`src/rtl/mod14_count_monitor.sv`:
```
// Run-time checker and display driver for the mod-14 counter's count bus.
// Flags illegal values / skipped steps, counts wraps, and scans a 2-digit 7-segment display.
module mod14_count_monitor #(
  parameter int SCAN_DIV = 4,
  parameter int WRAP_W   = 8
) (
  input  logic              clk,
  input  logic              rst,
  input  logic [3:0]        count,
  input  logic              count_vld,
  output logic              wrap_pulse,
  output logic [WRAP_W-1:0] wraps,
  output logic [3:0]        tens,
  output logic [3:0]        ones,
  output logic [1:0]        dig_sel,
  output logic [6:0]        seg,
  output logic              seq_err
);

  localparam int              DIV_W    = (SCAN_DIV > 2) ? $clog2(SCAN_DIV) : 1;
  localparam logic [DIV_W-1:0] DIV_LAST = DIV_W'(SCAN_DIV - 1);
  localparam logic [3:0]      LAST     = 4'd13;

  typedef enum logic [1:0] {
    DIG_ONES = 2'b01,
    DIG_TENS = 2'b10
  } dig_t;

  dig_t             dig_q, dig_d;
  logic [DIV_W-1:0] div_q, div_d;

  logic [3:0] prev;
  logic       prev_vld;
  logic       legal;
  logic       step_ok;
  logic       do_check;
  logic       is_wrap;
  logic [3:0] exp_next;

  // An illegal prev can never be followed legally, even though prev+1 may alias to 0.
  always_comb begin
    legal    = (count <= LAST);
    exp_next = (prev == LAST) ? '0 : prev + 4'd1;
    step_ok  = (prev <= LAST) && (count == exp_next);
    do_check = count_vld && prev_vld;
    is_wrap  = do_check && (prev == LAST) && (count == '0);
  end

  always_ff @(posedge clk) begin
    if (rst) begin
      prev       <= '0;
      prev_vld   <= 1'b0;
      seq_err    <= 1'b0;
      wrap_pulse <= 1'b0;
      wraps      <= '0;
      tens       <= '0;
      ones       <= '0;
    end else begin
      wrap_pulse <= is_wrap;
      if (is_wrap)
        wraps <= wraps + WRAP_W'(1);
      if (count_vld) begin
        prev     <= count;
        prev_vld <= 1'b1;
        if (!legal || (prev_vld && !step_ok))
          seq_err <= 1'b1;
        if (legal) begin
          if (count >= 4'd10) begin
            tens <= 4'd1;
            ones <= count - 4'd10;
          end else begin
            tens <= 4'd0;
            ones <= count;
          end
        end
      end else begin
        prev_vld <= 1'b0;
      end
    end
  end

  always_ff @(posedge clk) begin
    if (rst) begin
      div_q <= '0;
      dig_q <= DIG_ONES;
    end else begin
      div_q <= div_d;
      dig_q <= dig_d;
    end
  end

  always_comb begin
    div_d = div_q + DIV_W'(1);
    dig_d = dig_q;
    if (div_q == DIV_LAST) begin
      div_d = '0;
      dig_d = (dig_q == DIG_ONES) ? DIG_TENS : DIG_ONES;
    end
  end

  function automatic logic [6:0] seg7(input logic [3:0] d);
    case (d)
      4'd0:    seg7 = 7'h3F;
      4'd1:    seg7 = 7'h06;
      4'd2:    seg7 = 7'h5B;
      4'd3:    seg7 = 7'h4F;
      4'd4:    seg7 = 7'h66;
      4'd5:    seg7 = 7'h6D;
      4'd6:    seg7 = 7'h7D;
      4'd7:    seg7 = 7'h07;
      4'd8:    seg7 = 7'h7F;
      4'd9:    seg7 = 7'h6F;
      default: seg7 = 7'h00;
    endcase
  endfunction

  logic [3:0] digit;

  always_comb begin
    digit = (dig_q == DIG_TENS) ? tens : ones;
    seg   = seg7(digit);
    if ((dig_q == DIG_TENS) && (tens == '0))
      seg = '0;
  end

  assign dig_sel = dig_q;

endmodule

```
`config.mk`:
```
export PLATFORM = asap7
export DESIGN_NAME = mod14_count_monitor
export DESIGN_NICKNAME = d
export VERILOG_FILES = /design/src/rtl/mod14_count_monitor.sv
export SDC_FILE = /design/constraint.sdc
export NUM_CORES = 1
export LEC_CHECK = 0
export BUFFER_PORTS_ARGS = -buffer_cell BUFx2_ASAP7_75t_R
export CORE_ASPECT_RATIO = 1.5
export CORE_MARGIN = 3
export CORE_UTILIZATION = 45
export CORNER = TC
export CTS_BUF_LIST = BUFx4_ASAP7_75t_R
export CTS_CLUSTER_SIZE = 16
export DETAILED_ROUTE_END_ITERATION = 12
export GPL_TIMING_DRIVEN = 0
export HOLD_SLACK_MARGIN = 6.0
export PLACE_DENSITY_LB_ADDON = 0.25
export SLEW_MARGIN = 20
export SYNTH_ARGS = -nofsm -noshare
export SYNTH_HDL_FRONTEND = slang
export SYNTH_SLANG_ARGS = --single-unit
```
`constraint.sdc`:
```
# times in ps, capacitances in fF
create_clock -name clk -period 362 [get_ports clk]
set_clock_uncertainty 5 [all_clocks]
set_input_delay 72.4 -clock clk [delete_from_list [all_inputs] [get_ports clk]]
set_output_delay 72.4 -clock clk [all_outputs]
set_load 3 [all_outputs]
```
`asap7_excerpts/config.mk`:
```
# Excerpt of asap7/config.mk
# The design's config.mk overrides what is set with ?=.
export DONT_USE_CELLS          = *x1p*_ASAP7* *xp*_ASAP7*
export DONT_USE_CELLS          += SDF* ICG*
export PLACE_DENSITY ?= 0.60
export MIN_ROUTING_LAYER       ?= M2
export MIN_CLK_ROUTING_LAYER   ?= M4
export MAX_ROUTING_LAYER       ?= M7
```
`asap7_excerpts/tech.lef`:
```
# Excerpt of asap7/lef/asap7_tech_1x_201209.lef
LAYER M2
  TYPE ROUTING ;
  DIRECTION HORIZONTAL ;
  WIDTH 0.018 ;
  PITCH 0.045 0.036 ;
END M2
LAYER M3
  TYPE ROUTING ;
  DIRECTION VERTICAL ;
  PITCH 0.036 ;
  WIDTH 0.018 ;
END M3
LAYER M4
  TYPE ROUTING ;
  DIRECTION HORIZONTAL ;
  PITCH 0.048 ;
  WIDTH 0.024 ;
END M4
LAYER M5
  TYPE ROUTING ;
  DIRECTION VERTICAL ;
  PITCH 0.048 ;
  WIDTH 0.024 ;
END M5
LAYER M6
  TYPE ROUTING ;
  DIRECTION HORIZONTAL ;
  PITCH 0.064 ;
  WIDTH 0.032 ;
END M6
LAYER M7
  TYPE ROUTING ;
  DIRECTION VERTICAL ;
  PITCH 0.064 ;
  WIDTH 0.032 ;
  TYPE ROUTING ;
  DIRECTION VERTICAL ;
END M7
# Excerpt of asap7/lef/asap7sc7p5t_28_R_1x_220121a.lef
SITE asap7sc7p5t
  CLASS CORE ;
  SIZE 0.054 BY 0.270 ;
END asap7sc7p5t
```
`asap7_excerpts/setRC.tcl`:
```
# Excerpt of asap7/setRC.tcl
# Resistance in kohm and capacitance in fF, per um of wire. Final timing uses extracted values instead.
set_layer_rc -layer M2 -resistance 4.62311E-02 -capacitance 1.84542E-01
set_layer_rc -layer M3 -resistance 3.63251E-02 -capacitance 1.53955E-01
set_layer_rc -layer M4 -resistance 2.03083E-02 -capacitance 1.89434E-01
set_layer_rc -layer M5 -resistance 1.93005E-02 -capacitance 1.71593E-01
set_layer_rc -layer M6 -resistance 1.18619E-02 -capacitance 1.76146E-01
set_layer_rc -layer M7 -resistance 1.25311E-02 -capacitance 1.47030E-01
set_wire_rc -signal -resistance 3.23151E-02 -capacitance 1.73323E-01
set_wire_rc -clock -resistance 5.13971E-02 -capacitance 1.44549E-01
```
`asap7_excerpts/cells.lib`:
```
/* Excerpt of the cell library that the flow read, with its values unchanged. It holds, for a
   selection of cell families, the type with the most instances after synthesis of run 1. It also
   covers part of the worst setup path after layout of run 1. Some of that path's arcs have their
   delay table, with only the index points near the path's slews and loads. Of an arc's conditions,
   only those that set its delay on the path are kept. Further tables are examples, with their first
   few index points only. All files have the units and conditions of the first. Everything else is
   left out. */
/* asap7/lib/NLDM/asap7sc7p5t_AO_RVT_TT_nldm_211120.lib.gz */
library (asap7sc7p5t_AO_RVT_TT_nldm_211120) {
  delay_model : table_lookup;
  capacitive_load_unit (1,ff);
  leakage_power_unit : "1pW";
  time_unit : "1ps";
  voltage_unit : "1V";
  nom_temperature : 25;
  nom_voltage : 0.7;
  operating_conditions (PVT_0P7V_25C) {
    process : 1;
    temperature : 25;
    voltage : 0.7;
  }
  cell (AO21x1_ASAP7_75t_R) {
    area : 0.08748;
    leakage_power () {
      value : 121.333;
    }
    pin (Y) {
      direction : output;
      function : "(A1 * A2) + (B)";
      max_capacitance : 46.08;
    }
    pin (A1) {
      direction : input;
      capacitance : 0.556025;
    }
    pin (A2) {
      direction : input;
      capacitance : 0.57002;
    }
    pin (B) {
      direction : input;
      capacitance : 0.570737;
    }
  }
}
/* asap7/lib/NLDM/asap7sc7p5t_INVBUF_RVT_TT_nldm_220122.lib.gz */
library (asap7sc7p5t_INVBUF_RVT_TT_nldm_211120) {
  lu_table_template (delay_template_7x7_x1) {
    variable_1 : input_net_transition;
    variable_2 : total_output_net_capacitance;
  }
  cell (BUFx2_ASAP7_75t_R) {
    area : 0.0729;
    pin (Y) {
      direction : output;
      function : "A";
      max_capacitance : 92.16;
      timing () {
        related_pin : "A";
        timing_sense : positive_unate;
        timing_type : combinational;
        cell_fall (delay_template_7x7_x1) {
          index_1 ("10, 20");
          index_2 ("1.44, 2.88, 5.76");
          values ( \
            "20.1543, 23.2247, 28.4881", \
            "23.8343, 26.8191, 32.0155" \
          );
        }
      }
    }
    pin (A) {
      direction : input;
      capacitance : 0.534279;
    }
  }
  cell (INVx1_ASAP7_75t_R) {
    area : 0.04374;
    leakage_power () {
      value : 51.1588;
    }
    pin (Y) {
      direction : output;
      function : "!A";
      max_capacitance : 46.08;
      timing () {
        related_pin : "A";
        timing_sense : negative_unate;
        timing_type : combinational;
        cell_fall (delay_template_7x7_x1) {
          index_1 ("20, 40, 80, 160");
          index_2 ("2.88, 5.76, 11.52");
          values ( \
            "18.4017, 27.697, 46.399", \
            "24.5832, 35.049, 53.655", \
            "33.1966, 47.1425, 68.0362", \
            "44.3655, 63.7283, 92.1292" \
          );
        }
      }
    }
    pin (A) {
      direction : input;
      capacitance : 0.619928;
    }
  }
}
/* asap7/lib/NLDM/asap7sc7p5t_OA_RVT_TT_nldm_211120.lib.gz */
library (asap7sc7p5t_OA_RVT_TT_nldm_211120) {
  lu_table_template (delay_template_7x7_x1) {
    variable_1 : input_net_transition;
    variable_2 : total_output_net_capacitance;
  }
  cell (OA211x2_ASAP7_75t_R) {
    area : 0.11664;
    pin (Y) {
      direction : output;
      function : "(A1 * B * C) + (A2 * B * C)";
      max_capacitance : 92.16;
      timing () {
        related_pin : "B";
        timing_sense : positive_unate;
        timing_type : combinational;
        when : "(A1 * A2 * C)";
        cell_fall (delay_template_7x7_x1) {
          index_1 ("5, 10");
          index_2 ("1.44, 2.88");
          values ( \
            "35.09, 39.0991", \
            "36.8354, 40.8781" \
          );
        }
      }
    }
    pin (A1) {
      direction : input;
      capacitance : 0.488092;
    }
    pin (A2) {
      direction : input;
      capacitance : 0.516908;
    }
    pin (B) {
      direction : input;
      capacitance : 0.393812;
    }
    pin (C) {
      direction : input;
      capacitance : 0.404454;
    }
  }
  cell (OA21x2_ASAP7_75t_R) {
    area : 0.10206;
    pin (Y) {
      direction : output;
      function : "(A1 * B) + (A2 * B)";
      max_capacitance : 92.16;
      timing () {
        related_pin : "B";
        timing_sense : positive_unate;
        timing_type : combinational;
        when : "(A1 * !A2)";
        cell_fall (delay_template_7x7_x1) {
          index_1 ("5, 10, 20");
          index_2 ("1.44, 2.88, 5.76");
          values ( \
            "16.9089, 19.8966, 25.0504", \
            "18.7101, 21.695, 26.8477", \
            "22.3075, 25.2924, 30.4652" \
          );
        }
      }
    }
    pin (A1) {
      direction : input;
      capacitance : 0.554684;
    }
    pin (A2) {
      direction : input;
      capacitance : 0.584891;
    }
    pin (B) {
      direction : input;
      capacitance : 0.572654;
    }
  }
}
/* asap7/lib/NLDM/asap7sc7p5t_SEQ_RVT_TT_nldm_220123.lib */
library (asap7sc7p5t_SEQ_RVT_TT_nldm_220123) {
  lu_table_template (delay_template_7x7) {
    variable_1 : input_net_transition;
    variable_2 : total_output_net_capacitance;
  }
  power_lut_template (passive_power_template_7x1) {
    variable_1 : input_transition_time;
  }
  cell (DFFHQNx1_ASAP7_75t_R) {
    area : 0.2916;
    leakage_power () {
      value : 229.737;
    }
    pin (QN) {
      direction : output;
      function : "IQN";
      max_capacitance : 46.08;
      timing () {
        related_pin : "CLK";
        timing_sense : non_unate;
        timing_type : rising_edge;
        cell_rise (delay_template_7x7) {
          index_1 ("20, 40, 80");
          index_2 ("2.88, 5.76");
          values ( \
            "64.6866, 77.9935", \
            "70.0953, 83.3979", \
            "77.5282, 90.8352" \
          );
        }
      }
    }
    pin (CLK) {
      direction : input;
      capacitance : 0.474736;
      internal_power () {
        when : "(!D * !QN)";
        fall_power (passive_power_template_7x1) {
          index_1 ("5, 10, 20");
          values ( \
            "0.573837, 0.570405, 0.564506" \
          );
        }
      }
    }
    pin (D) {
      direction : input;
      capacitance : 0.558822;
    }
    ff (IQN,IQNN) {
      clocked_on : "CLK";
      next_state : "!D";
    }
  }
}
/* asap7/lib/NLDM/asap7sc7p5t_SIMPLE_RVT_TT_nldm_211120.lib.gz */
library (asap7sc7p5t_SIMPLE_RVT_TT_nldm_211120) {
  lu_table_template (delay_template_7x7_x1) {
    variable_1 : input_net_transition;
    variable_2 : total_output_net_capacitance;
  }
  cell (OR3x1_ASAP7_75t_R) {
    area : 0.08748;
    pin (Y) {
      direction : output;
      function : "(A) + (B) + (C)";
      max_capacitance : 46.08;
      timing () {
        related_pin : "B";
        timing_sense : positive_unate;
        timing_type : combinational;
        cell_fall (delay_template_7x7_x1) {
          index_1 ("20, 40, 80");
          index_2 ("0.72, 1.44");
          values ( \
            "30.9661, 34.5532", \
            "35.4464, 39.0772", \
            "42.1911, 46.0072" \
          );
        }
      }
    }
    pin (A) {
      direction : input;
      capacitance : 0.591509;
    }
    pin (B) {
      direction : input;
      capacitance : 0.553062;
    }
    pin (C) {
      direction : input;
      capacitance : 0.553348;
    }
  }
}
```
Cells and area after synthesis of run 1, for the excerpt's cell types
Cells by type
  INVx1: number 29, total area 1.268 µm²
  DFFHQNx1: number 24, total area 6.998 µm²
  AO21x1: number 15, total area 1.312 µm²
  BUFx2: number 13, total area 0.948 µm²
  OA211x2: number 10, total area 1.166 µm²
  OA21x2: number 10, total area 1.021 µm²
  OR3x1: number 4, total area 0.350 µm²
  types not in the excerpt (26): number 80, total area 8.340 µm²
  all cells: number 185, total area 21.403 µm²

Worst setup path after layout of run 1, arc by arc
With extracted wires. A load is pins plus wire; the timer also models wire resistance, so a delay can differ from the table's value at that load.
Launch
  kind: flip-flop to output port
  clock arrival at the launching flip-flop: 53.7 ps
Arcs
  DFFHQNx1: pins CLK to QN, edges rise to rise, input wire delay 0.0 ps, slew at the input 27.2 ps, load capacitance 4.97 fF, cell delay 76.1 ps, output arrival 129.8 ps
  INVx1: pins A to Y, edges rise to fall, input wire delay 0.1 ps, slew at the input 56.4 ps, load capacitance 3.23 fF, cell delay 29.4 ps, output arrival 159.3 ps
  OR3x1: pins B to Y, edges fall to fall, input wire delay 0.2 ps, slew at the input 34.7 ps, load capacitance 0.63 fF, cell delay 33.8 ps, output arrival 193.3 ps
  OA21x2: pins B to Y, edges fall to fall, input wire delay 0.0 ps, slew at the input 11.6 ps, load capacitance 0.51 fF, cell delay 17.3 ps, output arrival 210.7 ps
  OA211x2: pins B to Y, edges fall to fall, input wire delay 0.0 ps, slew at the input 8.5 ps, load capacitance 0.58 fF, cell delay 33.9 ps, output arrival 244.6 ps
  BUFx2: pins A to Y, edges fall to fall, input wire delay 0.0 ps, slew at the input 12.5 ps, load capacitance 3.34 fF, cell delay 24.8 ps, output arrival 269.5 ps
At the end point
  arrival time: 269.9 ps
  required time: 284.6 ps
  setup slack: 14.7 ps

==> results of run 1 <==
[Yosys cell counts]
| cell type | instances |
|---|---|
| OR3x2 | 1 |
| AND3x2 | 1 |
| OR5x1 | 2 |
| OR4x1 | 3 |
| DFFHQNx1 | 24 |
| INVx1 | 29 |
| OAI22x1 | 1 |
| NOR2x1 | 8 |
| TIELOx1 | 1 |
| OR2x2 | 7 |
| OAI21x1 | 5 |
| XNOR2x2 | 1 |
| INVx2 | 1 |
| XOR2x2 | 3 |
| BUFx3 | 1 |
| NAND2x1 | 10 |
| AOI21x1 | 1 |
| NOR3x1 | 1 |
| BUFx6f | 1 |
| AO21x1 | 15 |
| AO22x1 | 3 |
| AND2x2 | 12 |
| OA31x2 | 1 |
| AO221x1 | 2 |
| BUFx2 | 13 |
| OA211x2 | 10 |
| OR3x1 | 4 |
| OA21x2 | 10 |
| AND4x1 | 3 |
| AO32x1 | 2 |
| OA22x2 | 1 |
| XNOR2x1 | 1 |
| AND3x1 | 7 |
[registers in the layout (all words and copies together), names as in the netlist]
register and flops:
wraps 8, ones 4, prev 4, dig_sel 2, div_q 2, prev_vld 1, seq_err 1, tens 1
wrap_pulse 1
[power breakdown]
part           internal, uW  total (uW)  switching, uW
combinational          21.6        44.3           22.7
sequential             81.7        84.6           2.90
clock                  16.3        40.8           24.5
[worst min path at each step]
stage          depth (start not counted)  slack, ps                 endpoint
2_1_floorplan                          2         62     seq_err$_SDFFE_PP0P_
3_3_place_gp                           2         65  dig_sel[1]$_SDFFE_PP0P_
3_5_place_dp                           2         65     seq_err$_SDFFE_PP0P_
4_1_cts                                2         37  dig_sel[1]$_SDFFE_PP0P_
5_1_grt                                2         36  dig_sel[1]$_SDFFE_PP0P_
6_report                               2         36     ones[2]$_SDFFE_PP0P_
[area by class of cell]
| class | count | area, um^2 | share of cell area [%] |
|---|---|---|---|
| plain buffers | 15 | 1.18 | 4.63 |
| clock buffers | 3 | 0.306 | 1.20 |
| clock inverters | 1 | 0.0729 | 0.286 |
| inverters | 30 | 1.33 | 5.20 |
| multi-input cells | 115 | 11.9 | 46.5 |
| flip-flops and latches | 24 | 7.00 | 27.4 |
| well taps | 60 | 1.75 | 6.86 |
| tie cells | 3 | 0.131 | 0.514 |
| repair buffers | 26 | 1.90 | 7.43 |
[layer usage]
metal  vias up  part of all wire [%]  GRT usage (%)
M6           0                     0              0
M1         674                     -              -
M4          16                    13           2.50
M7           -                     0              0
M2         867                    34           5.66
M5           0                   4.7           1.17
M3          66                    48           6.25
[metrics by stage]
step / hold WS [ps] / cells / area, um^2
after detailed placement: 64.5 / 273 / 25.1
after floorplan: 61.7 / 187 / 21.5
after global placement: 64.6 / 273 / 25.1
after CTS: 36.5 / 277 / 25.5
after global routing: 35.8 / 277 / 25.5
final: 35.9 / 277 / 25.5
[cells by family after synthesis]
family / Yosys count / synth area share, %
and+or+nand+nor: 59 / 25.3
other: 1 / 0.204
buffers and inverters: 45 / 11.7
AOI/OAI and AO/OA: 51 / 26.3
xor gates and xnor gates: 5 / 3.81
DFF: 24 / 32.7
==> flow_summary_export.csv, run 1 <==
group,metric,value,unit
yosys,ys_types,33,
setup_path,crit_start,"ones[1]$_SDFFE_PP0P_",
routing,first_pass_iters,2,
routing,drtIter0Drc,4,
pwr,powerDensity,6650,mW/mm^2
yosys,synth.avg_cell_area,0.116,um^2
setup_path,critical_path_buf_inv_count,2,
clocking,htreeDepth,1,
clocking,clock_path_buffers,2,
global_route,grt_start_max_net_pins,15,
timing,min_period_over_period,95.9,%
cells_and_area,num_antenna_cells,0,
min_path,min_from,"rst",
yosys,yosysTopAreaCellShare,32.7,%
clocking,clock_latency,54,ps
min_path,hp-class,"input port to flip-flop",
die,core,45.1,um^2
global_route,overflow,0,
place,numPortBuffers,26,
routing,num_vias,1623,
clocking,cts_buffers,3,
yosys,yosys_warnings,1,
setup_path,worstReg2RegStart,"prev[1]$_SDFFE_PP0P_",
cells_and_area,fill_cells,289,
die,fp.dieH,14.4,um
clocking,cts.sinks,24,
pwr,p_leak,0.0226,uW
die,initial_core_util,47.5,%
routing,avgRoutedWirePerCell,1.61,um
die,die_x,11.6,um
timing,fin_tns_setup,0,ps
setup_path,cp-start-kind,"flip-flop",
timing,timing.fmax,2.88,GHz
setup_path,cp-endpoint,"seg[3]",
cells_and_area,layout-drive-gt1-share,42.9,%
setup_path,r2r-end,"wraps[5]$_SDFFE_PP0P_",
cells_and_area,final_common_cell,"BUFx2",
routing,wl_m4,57,um
pwr,finalPower,170,uW
clocking,cts_resized,0,
clocking,cts_tree,"built",
global_route,grt_usage,3.18,%
clocking,holdBufCountCts,0,
setup_path,cpPeakStageDelay,76,ps
cells_and_area,fin_util,56.6,%
setup_path,rr_worst_depth,6,
outcome,run_status,"complete, no violations",
yosys,synth_area_leaders,"DFFHQNx1, AO21x1, INVx1, OA211x2, AND2x2",
setup_path,critPathArrivalTime,270,ps
routing,drt.antenna.violating_nets,0,
setup_path,critical_path_class,"flip-flop to output port",
die,row_count,30,
place,place_congestion,0.501,
routing,m2Wirelength,152,um
setup_path,cp_slowest_cell,"DFFHQNx1",
setup_path,path_cells,"INVx1 -> OR3x1 -> OA21x2 -> OA211x2 -> BUFx2",
routing,drcViolationCount,0,
place,place_hpwl,368,um
setup_path,crit_family,"flip-flops",
cells_and_area,mostFrequentLayoutCells,"BUFx2, INVx1, DFFHQNx1",
job,max-cap-violations,0,
setup_path,critPathMaxFanout,8,
clocking,cts.clk_slew.worst_paths,27,ps
cells_and_area,layout-area-overhead-vs-synth,19.2,%
yosys,synth-seq-cells,24,
timing,relSlewSlack,82.2,%
yosys,seq_area_frac_synth,32.7,%
setup_path,reg2reg_slack,65,ps
routing,wl_m3,214,um
global_route,grt_first_pass_wirelength,714,um
setup_path,cp.required,285,ps
timing,slew_viol_final,0,
clocking,root_buffer,"BUFx4",
die,die_area,168,um^2
global_route,grt_pass1_vias,1495,
die,ios,34,
yosys,yosysTopAreaCell,"DFFHQNx1",
timing,finalSetupViolCount,0,
pwr,irDropWorstVdd,0.00326,V
routing,wl,446,um
setup_path,cp-end-kind,"output port",
yosys,syn_inst,185,
place,place_ws,45.0,ps
clocking,cts_setup_buffers,0,
timing,hold_violations,0,
timing,rsz0062_at_grt,"no",
cells_and_area,num-nets-final,225,
timing,worst-slew-pin-transition,57.1,ps
timing,setup_slack,14.7,ps
setup_path,crit_cells,5,
routing,vias_per_cell,5.86,
yosys,synth_area,21.4,um^2
timing,period_minus_slack,347,ps
No activity file was read; power rests on OpenSTA's default activity.
==> run 2, diff against run 1 <==
ABC_AREA = 1   (was not set)
CORE_ASPECT_RATIO = 0.7   (was 1.5)
==> flow_summary_export.csv, run 2 <==
group,metric,value,unit
routing,m2Wirelength,203,um
routing,dr.max_layer_used,"M5",
pwr,irDropWorstVdd,0.00235,V
clocking,root_buffer,"BUFx4",
timing,fin_tns_setup,-27.0,ps
cells_and_area,largestRegisters,"wraps x8, ones x4, prev x4",
setup_path,cp_slowest_cell,"DFFHQNx1",
timing,period_minus_slack,370,ps
min_path,min_from,"rst",
setup_path,critPathMaxFanout,6,
yosys,synth_area,23.3,um^2
yosys,postSynth.asyncResetShare,0,%
die,fp.dieH,12.0,um
cells_and_area,num-nets-final,244,
clocking,htreeDepth,1,
die,die_x,14.6,um
timing,min_period_over_period,102,%
die,core,48.4,um^2
timing,relSlewSlack,77.6,%
yosys,yosysTopAreaCell,"DFFHQNx1",
setup_path,r2r-end,"wraps[0]$_SDFFE_PP0P_",
min_path,holdPathEnd,"prev_vld$_SDFF_PP0_",
timing,timing.fmax,2.71,GHz
min_path,hp-class,"input port to flip-flop",
setup_path,rr_worst_depth,6,
cells_and_area,largest_reg_flops,8,
timing,setup_slack,-7.50,ps
pwr,seqPwrFrac,48.2,%
die,initial_core_util,48.1,%
pwr,switching_power,56.3,uW
cells_and_area,fill_cells,281,
routing,avgRoutedWirePerCell,1.63,um
cells_and_area,layout-area-overhead-vs-synth,19.9,%
timing,rsz0062_at_grt,"yes",
setup_path,path_cells,"INVx3 -> NOR2x2 -> NAND2x2 -> OAI21x1 -> AO21x1 -> AO21x1 -> OA21x2 -> BUFx6f",
routing,drcViolationCount,0,
pwr,power_frac_comb,29.5,%
global_route,overflow,0,
cells_and_area,final_common_cell,"INVx1",
yosys,yosys_warnings,1,
yosys,synth_most_common_cell,"INVx1",
global_route,grt_start_max_net_pins,14,
clocking,clock_path_buffers,2,
pwr,p_leak,0.0258,uW
clocking,cts.sinks,24,
setup_path,critPathArrivalTime,292,ps
cells_and_area,mostFrequentLayoutCells,"INVx1, BUFx2, DFFHQNx1",
routing,first_pass_iters,2,
setup_path,reg2reg_slack,106,ps
setup_path,cp-start-kind,"flip-flop",
yosys,yosysTopAreaCellShare,30.1,%
yosys,synth_area_leaders,"DFFHQNx1, AOI21x1, NAND2x1, OAI21x1, XOR2x2",
yosys,ys_types,32,
timing,holdWs,34.1,ps
pwr,finalPower,180,uW
routing,drt.antenna.violating_nets,0,
routing,wl_m3,190,um
routing,drtIter0Drc,33,
routing,wl,453,um
timing,worst-slew-pin-transition,71.8,ps
setup_path,cp.required,285,ps
global_route,grt_first_pass_wirelength,711,um
cells_and_area,num_antenna_cells,0,
timing,slew_viol_final,0,
routing,num_vias,1629,
clocking,cts_tree,"built",
pwr,clockPowerShare,22.3,%
place,place_hpwl,385,um
yosys,syn_inst,195,
place,numPortBuffers,29,
yosys,synth.avg_cell_area,0.119,um^2
routing,vias_per_cell,5.86,
outcome,violations,"negative setup slack",
routing,wl_m4,47,um
cells_and_area,top_register,"wraps",
timing,hold_violations,0,
clocking,cts.clk_slew.worst_paths,26,ps
pwr,switching_share,31.3,%
yosys,synth_common_cells,"INVx1, DFFHQNx1, NAND2x1",
global_route,grt_pass1_vias,1464,
cells_and_area,layout-drive-gt1-share,39.4,%
setup_path,critical_path_class,"flip-flop to output port",
die,die_area,175,um^2
timing,finalSetupViolCount,5,
yosys,seq_area_frac_synth,30.1,%
pwr,internal_power,123,uW
setup_path,cp-end-kind,"output port",
clocking,clock_latency,54,ps
clocking,cts_buffers,3,
setup_path,cpPeakStageDelay,63,ps
yosys,synth_flop_cell,"DFFHQNx1",
min_path,worstHoldPathCells,2,
setup_path,critPathMostFrequentCell,"AO21x1",
global_route,grt_usage,3.10,%
die,row_count,21,
pwr,powerDensity,6440,mW/mm^2
place,place_congestion,0.518,
outcome,run_status,"finished, violations left",
yosys,synth-seq-cells,24,
setup_path,worstReg2RegStart,"prev[2]$_SDFFE_PP0P_",
job,max-cap-violations,0,
die,ios,34,
==> run 2: critical path, delay by kind of cell, from the launching register on <==
kind                   cells  cell delay (ps)
AOI/OAI and AO/OA          4               97
DFF                        1               63
and+or+nand+nor            2               44
buffers and inverters      2               33
==> run 2: area by class of cell <==
cell class / instances / area, um^2 / area share [%]
clock inverters: 1 / 0.0583 / 0.209
plain buffers: 9 / 0.773 / 2.77
clock buffers: 3 / 0.306 / 1.10
well taps: 42 / 1.22 / 4.39
tie cells: 3 / 0.131 / 0.470
inverters: 36 / 1.71 / 6.12
repair buffers: 35 / 2.89 / 10.4
multi-input cells: 125 / 13.8 / 49.5
flip-flops and latches: 24 / 7.00 / 25.1
==> run 2: how the worst max path moves through the flow <==
stage / start / end / slack [ps] / cells past startpoint
after floorplan: dig_sel[0]$_SDFFE_PP1P_ / seg[1] / 52 / 7
after global placement: dig_sel[0]$_SDFFE_PP1P_ / seg[1] / 33 / 8
after detailed placement: dig_sel[0]$_SDFFE_PP1P_ / seg[1] / 32 / 8
after CTS: dig_sel[0]$_SDFFE_PP1P_ / seg[5] / -7 / 8
after global routing: dig_sel[0]$_SDFFE_PP1P_ / seg[0] / -19 / 9
final: dig_sel[0]$_SDFFE_PP1P_ / seg[1] / -8 / 8
==> run 2: routing by layer <==
| layer | global-route usage, % | vias up |
|---|---|---|
| M7 | 0 | - |
| M6 | 0 | 0 |
| M5 | 0.585 | 0 |
| M4 | 1.39 | 19 |
| M3 | 5.46 | 86 |
| M2 | 7.66 | 830 |
| M1 | - | 694 |
==> run 2: kinds of logic after synthesis <==
| family | Yosys count | share of synthesized area, % |
|---|---|---|
| compound gates | 54 | 25.3 |
| xor+xnor | 11 | 7.65 |
| buf+inv | 45 | 10.6 |
| flops | 24 | 30.1 |
| other cells | 1 | 0.188 |
| simple gates | 60 | 26.1 |
==> run 2: stage by stage <==
stage,std cells,instance area [um^2],util (%),worst slack (ps)
2_1_floorplan,197,23.3,-,52.2
3_3_place_gp,268,26.7,55.2,32.6
3_5_place_dp,268,26.7,55.2,31.5
4_1_cts,278,27.9,57.7,-6.75
5_1_grt,278,27.9,57.7,-19.0
6_report,278,27.9,57.7,-7.50
==> run 2: timing repair <==
action | CTS | global route
pin swaps | 5 | 1
gates resized for setup | 10 | 0
setup buffers | 6 | 0
gates cloned | 0 | 0
hold buffers | 0 | 0
setup endpoints to repair | 5 | 6
==> run 2: power groups by stage <==
stage          clock, uW  sequential [uW]  combinational (uW)
2_1_floorplan          0             89.8                38.7
3_3_place_gp           0             90.1                49.3
5_1_grt             43.4             86.9                56.3
4_1_cts             40.3             86.6                53.7
6_report            40.2             86.6                53.0
3_5_place_dp           0             90.2                49.4
==> run 3, diff against run 2 <==
==> constraint.sdc (replaced) <==
# times in ps, capacitances in fF
create_clock -name clk -period 362 [get_ports clk]
set_clock_uncertainty 5 [all_clocks]
set_input_delay 36.2 -clock clk [delete_from_list [all_inputs] [get_ports clk]]
set_output_delay 36.2 -clock clk [all_outputs]
set_load 3 [all_outputs]
==> flow_summary_export.csv, run 3 (same netlist as run 2, synthesis figures left out) <==
group,metric,value,unit
setup_path,rr_worst_depth,6,
pwr,seqPwrFrac,49.1,%
timing,period_minus_slack,342,ps
cells_and_area,num_antenna_cells,0,
clocking,cts_buffers,3,
routing,num_vias,1619,
cells_and_area,top_register,"wraps",
timing,worst-slew-pin-transition,71.9,ps
setup_path,cp-end-kind,"output port",
timing,min_period_over_period,94.6,%
outcome,run_status,"complete, no violations",
global_route,m4_usage,1.44,%
timing,slew_viol_final,0,
routing,drcViolationCount,0,
global_route,grt_first_pass_wirelength,699,um
routing,wl,445,um
cells_and_area,mostFrequentLayoutCells,"BUFx2, INVx1, DFFHQNx1",
die,initial_core_util,48.1,%
place,place_hpwl,385,um
setup_path,cpPeakStageDelay,63,ps
timing,hold_violations,0,
global_route,grt_usage,3.05,%
routing,drt.antenna.violating_nets,0,
timing,timing.fmax,2.92,GHz
setup_path,cp.required,321,ps
min_path,min_from,"rst",
die,ios,34,
pwr,powerDensity,6470,mW/mm^2
pwr,p_leak,0.0241,uW
clocking,clock_path_buffers,2,
timing,finalSetupViolCount,0,
setup_path,r2r-end,"wraps[0]$_SDFFE_PP0P_",
die,core,48.4,um^2
setup_path,cp-start-kind,"flip-flop",
timing,fin_tns_setup,0,ps
cells_and_area,layout-area-overhead-vs-synth,17.0,%
min_path,holdPathEnd,"prev_vld$_SDFF_PP0_",
pwr,clockPowerShare,22.6,%
global_route,grt_start_max_net_pins,14,
die,row_count,21,
cells_and_area,layout-drive-gt1-share,37.5,%
pwr,switching_power,55.2,uW
clocking,htreeDepth,1,
place,numPortBuffers,29,
clocking,cts_resized,0,
setup_path,critPathMostFrequentCell,"AO21x1",
setup_path,critical_path_class,"flip-flop to output port",
timing,relSlewSlack,77.5,%
cells_and_area,largest_reg_flops,8,
die,fp.dieH,12.0,um
setup_path,worstReg2RegStart,"prev[2]$_SDFFE_PP0P_",
cells_and_area,final_common_cell,"BUFx2",
setup_path,path_cells,"INVx3 -> NOR2x2 -> NAND2x1 -> OAI21x1 -> AO21x1 -> AO21x1 -> OA21x2 -> BUFx2",
setup_path,critPathMaxFanout,6,
clocking,cts_tree,"built",
global_route,overflow,0,
pwr,internal_power,121,uW
clocking,cts.clk_slew.worst_paths,25,ps
setup_path,cp_slowest_cell,"DFFHQNx1",
timing,rsz0062_at_grt,"no",
routing,avgRoutedWirePerCell,1.62,um
pwr,switching_share,31.3,%
clocking,clock_latency,54,ps
cells_and_area,num-nets-final,240,
routing,drtIter0Drc,41,
die,die_area,175,um^2
cells_and_area,fill_cells,284,
global_route,m3_usage,5.26,%
min_path,hp-class,"input port to flip-flop",
job,max-cap-violations,0,
cells_and_area,largestRegisters,"wraps x8, ones x4, prev x4",
cells_and_area,finalNonFillerCells,274,
routing,vias_per_cell,5.91,
clocking,root_buffer,"BUFx4",
pwr,power_frac_comb,28.3,%
place,place_congestion,0.518,
place,dpl.cell_count,268,
global_route,grt_use_m2,7.60,%
clocking,cts.sinks,24,
min_path,worstHoldPathCells,3,
die,die_x,14.6,um
pwr,irDropWorstVdd,0.00232,V
global_route,grt_pass1_vias,1433,
setup_path,critPathArrivalTime,301,ps
setup_path,reg2reg_slack,107,ps
global_route,busiest_layer,"M2",
routing,first_pass_iters,2,
-- run 3: cell types whose count changed in the layout (fill, tap and decap cells not counted) --
| cell | delta |
|---|---|
| NAND2x2 | -1 |
| INVx1 | +1 |
| BUFx3 | -7 |
| BUFx2 | +6 |
| INVx2 | -1 |
| BUFx6f | -3 |
| NAND2x1 | +1 |
-- run 3: what timing repair did --
| action | 4_1_cts | 5_1_grt |
|---|---|---|
| endpoints found under the setup margin | 0 | 4 |
| hold buffers | 1 | 0 |
| endpoints found under the hold margin | 1 | 0 |
| setup buffers | 0 | 1 |
-- run 3: metal layers --
layer | wire length, um | share of wire, %
M7 | 0 | 0
M6 | 0 | 0
M5 | 11 | 2.5
M4 | 47 | 11
M3 | 181 | 41
M2 | 203 | 46
-- run 3: how the worst max path moves through the flow --
stage                            startpoint  endpoint  depth (start not counted)
floorplan           dig_sel[0]$_SDFFE_PP1P_    seg[1]                          7
global placement    dig_sel[0]$_SDFFE_PP1P_    seg[1]                          8
detailed placement  dig_sel[0]$_SDFFE_PP1P_    seg[1]                          8
CTS                 dig_sel[0]$_SDFFE_PP1P_    seg[1]                          8
global route        dig_sel[0]$_SDFFE_PP1P_    seg[1]                          8
finish              dig_sel[0]$_SDFFE_PP1P_    seg[1]                          8
-- run 3: power groups by stage --
stage | Clock [uW] | Sequential (uW) | Combinational, uW
CTS | 40.3 | 86.9 | 49.7
finish | 39.8 | 86.5 | 49.9
global route | 43.4 | 86.7 | 53.1
global placement | 0 | 90.1 | 49.3
detailed placement | 0 | 90.2 | 49.4
floorplan | 0 | 89.8 | 38.7
-- run 3: layout make-up --
type	count	area (um^2)	share of cell area, %
Multi-Input combinational cell	125	13.7	50.5
Sequential cell	24	7.00	25.7
Timing Repair Buffer	31	2.27	8.36
Inverter	36	1.69	6.22
Tap cell	42	1.22	4.50
Buffer	9	0.773	2.84
Clock buffer	3	0.306	1.13
Tie cell	3	0.131	0.482
Clock inverter	1	0.0583	0.214
-- run 3: stage by stage --
step | util, % | hold slack [ps] | cell area [um^2] | setup WS, ps | power (uW)
final | 56.2 | 14.1 | 27.2 | 19.7 | 176
after global routing | 56.2 | 13.3 | 27.2 | 5.87 | 183
after CTS | 56.1 | 13.5 | 27.1 | 5.77 | 177
after detailed placement | 55.2 | 58.2 | 26.7 | 67.7 | 140
after global placement | 55.2 | 58.3 | 26.7 | 68.8 | 139
after floorplan | - | 30.8 | 23.3 | 88.4 | 128
-- run 3: critical path: cells and delay by family, from the launching register on --
family	cells	cell delay, ps
compound gates	4	100
flops	1	63
simple gates	2	45
buf+inv	2	39
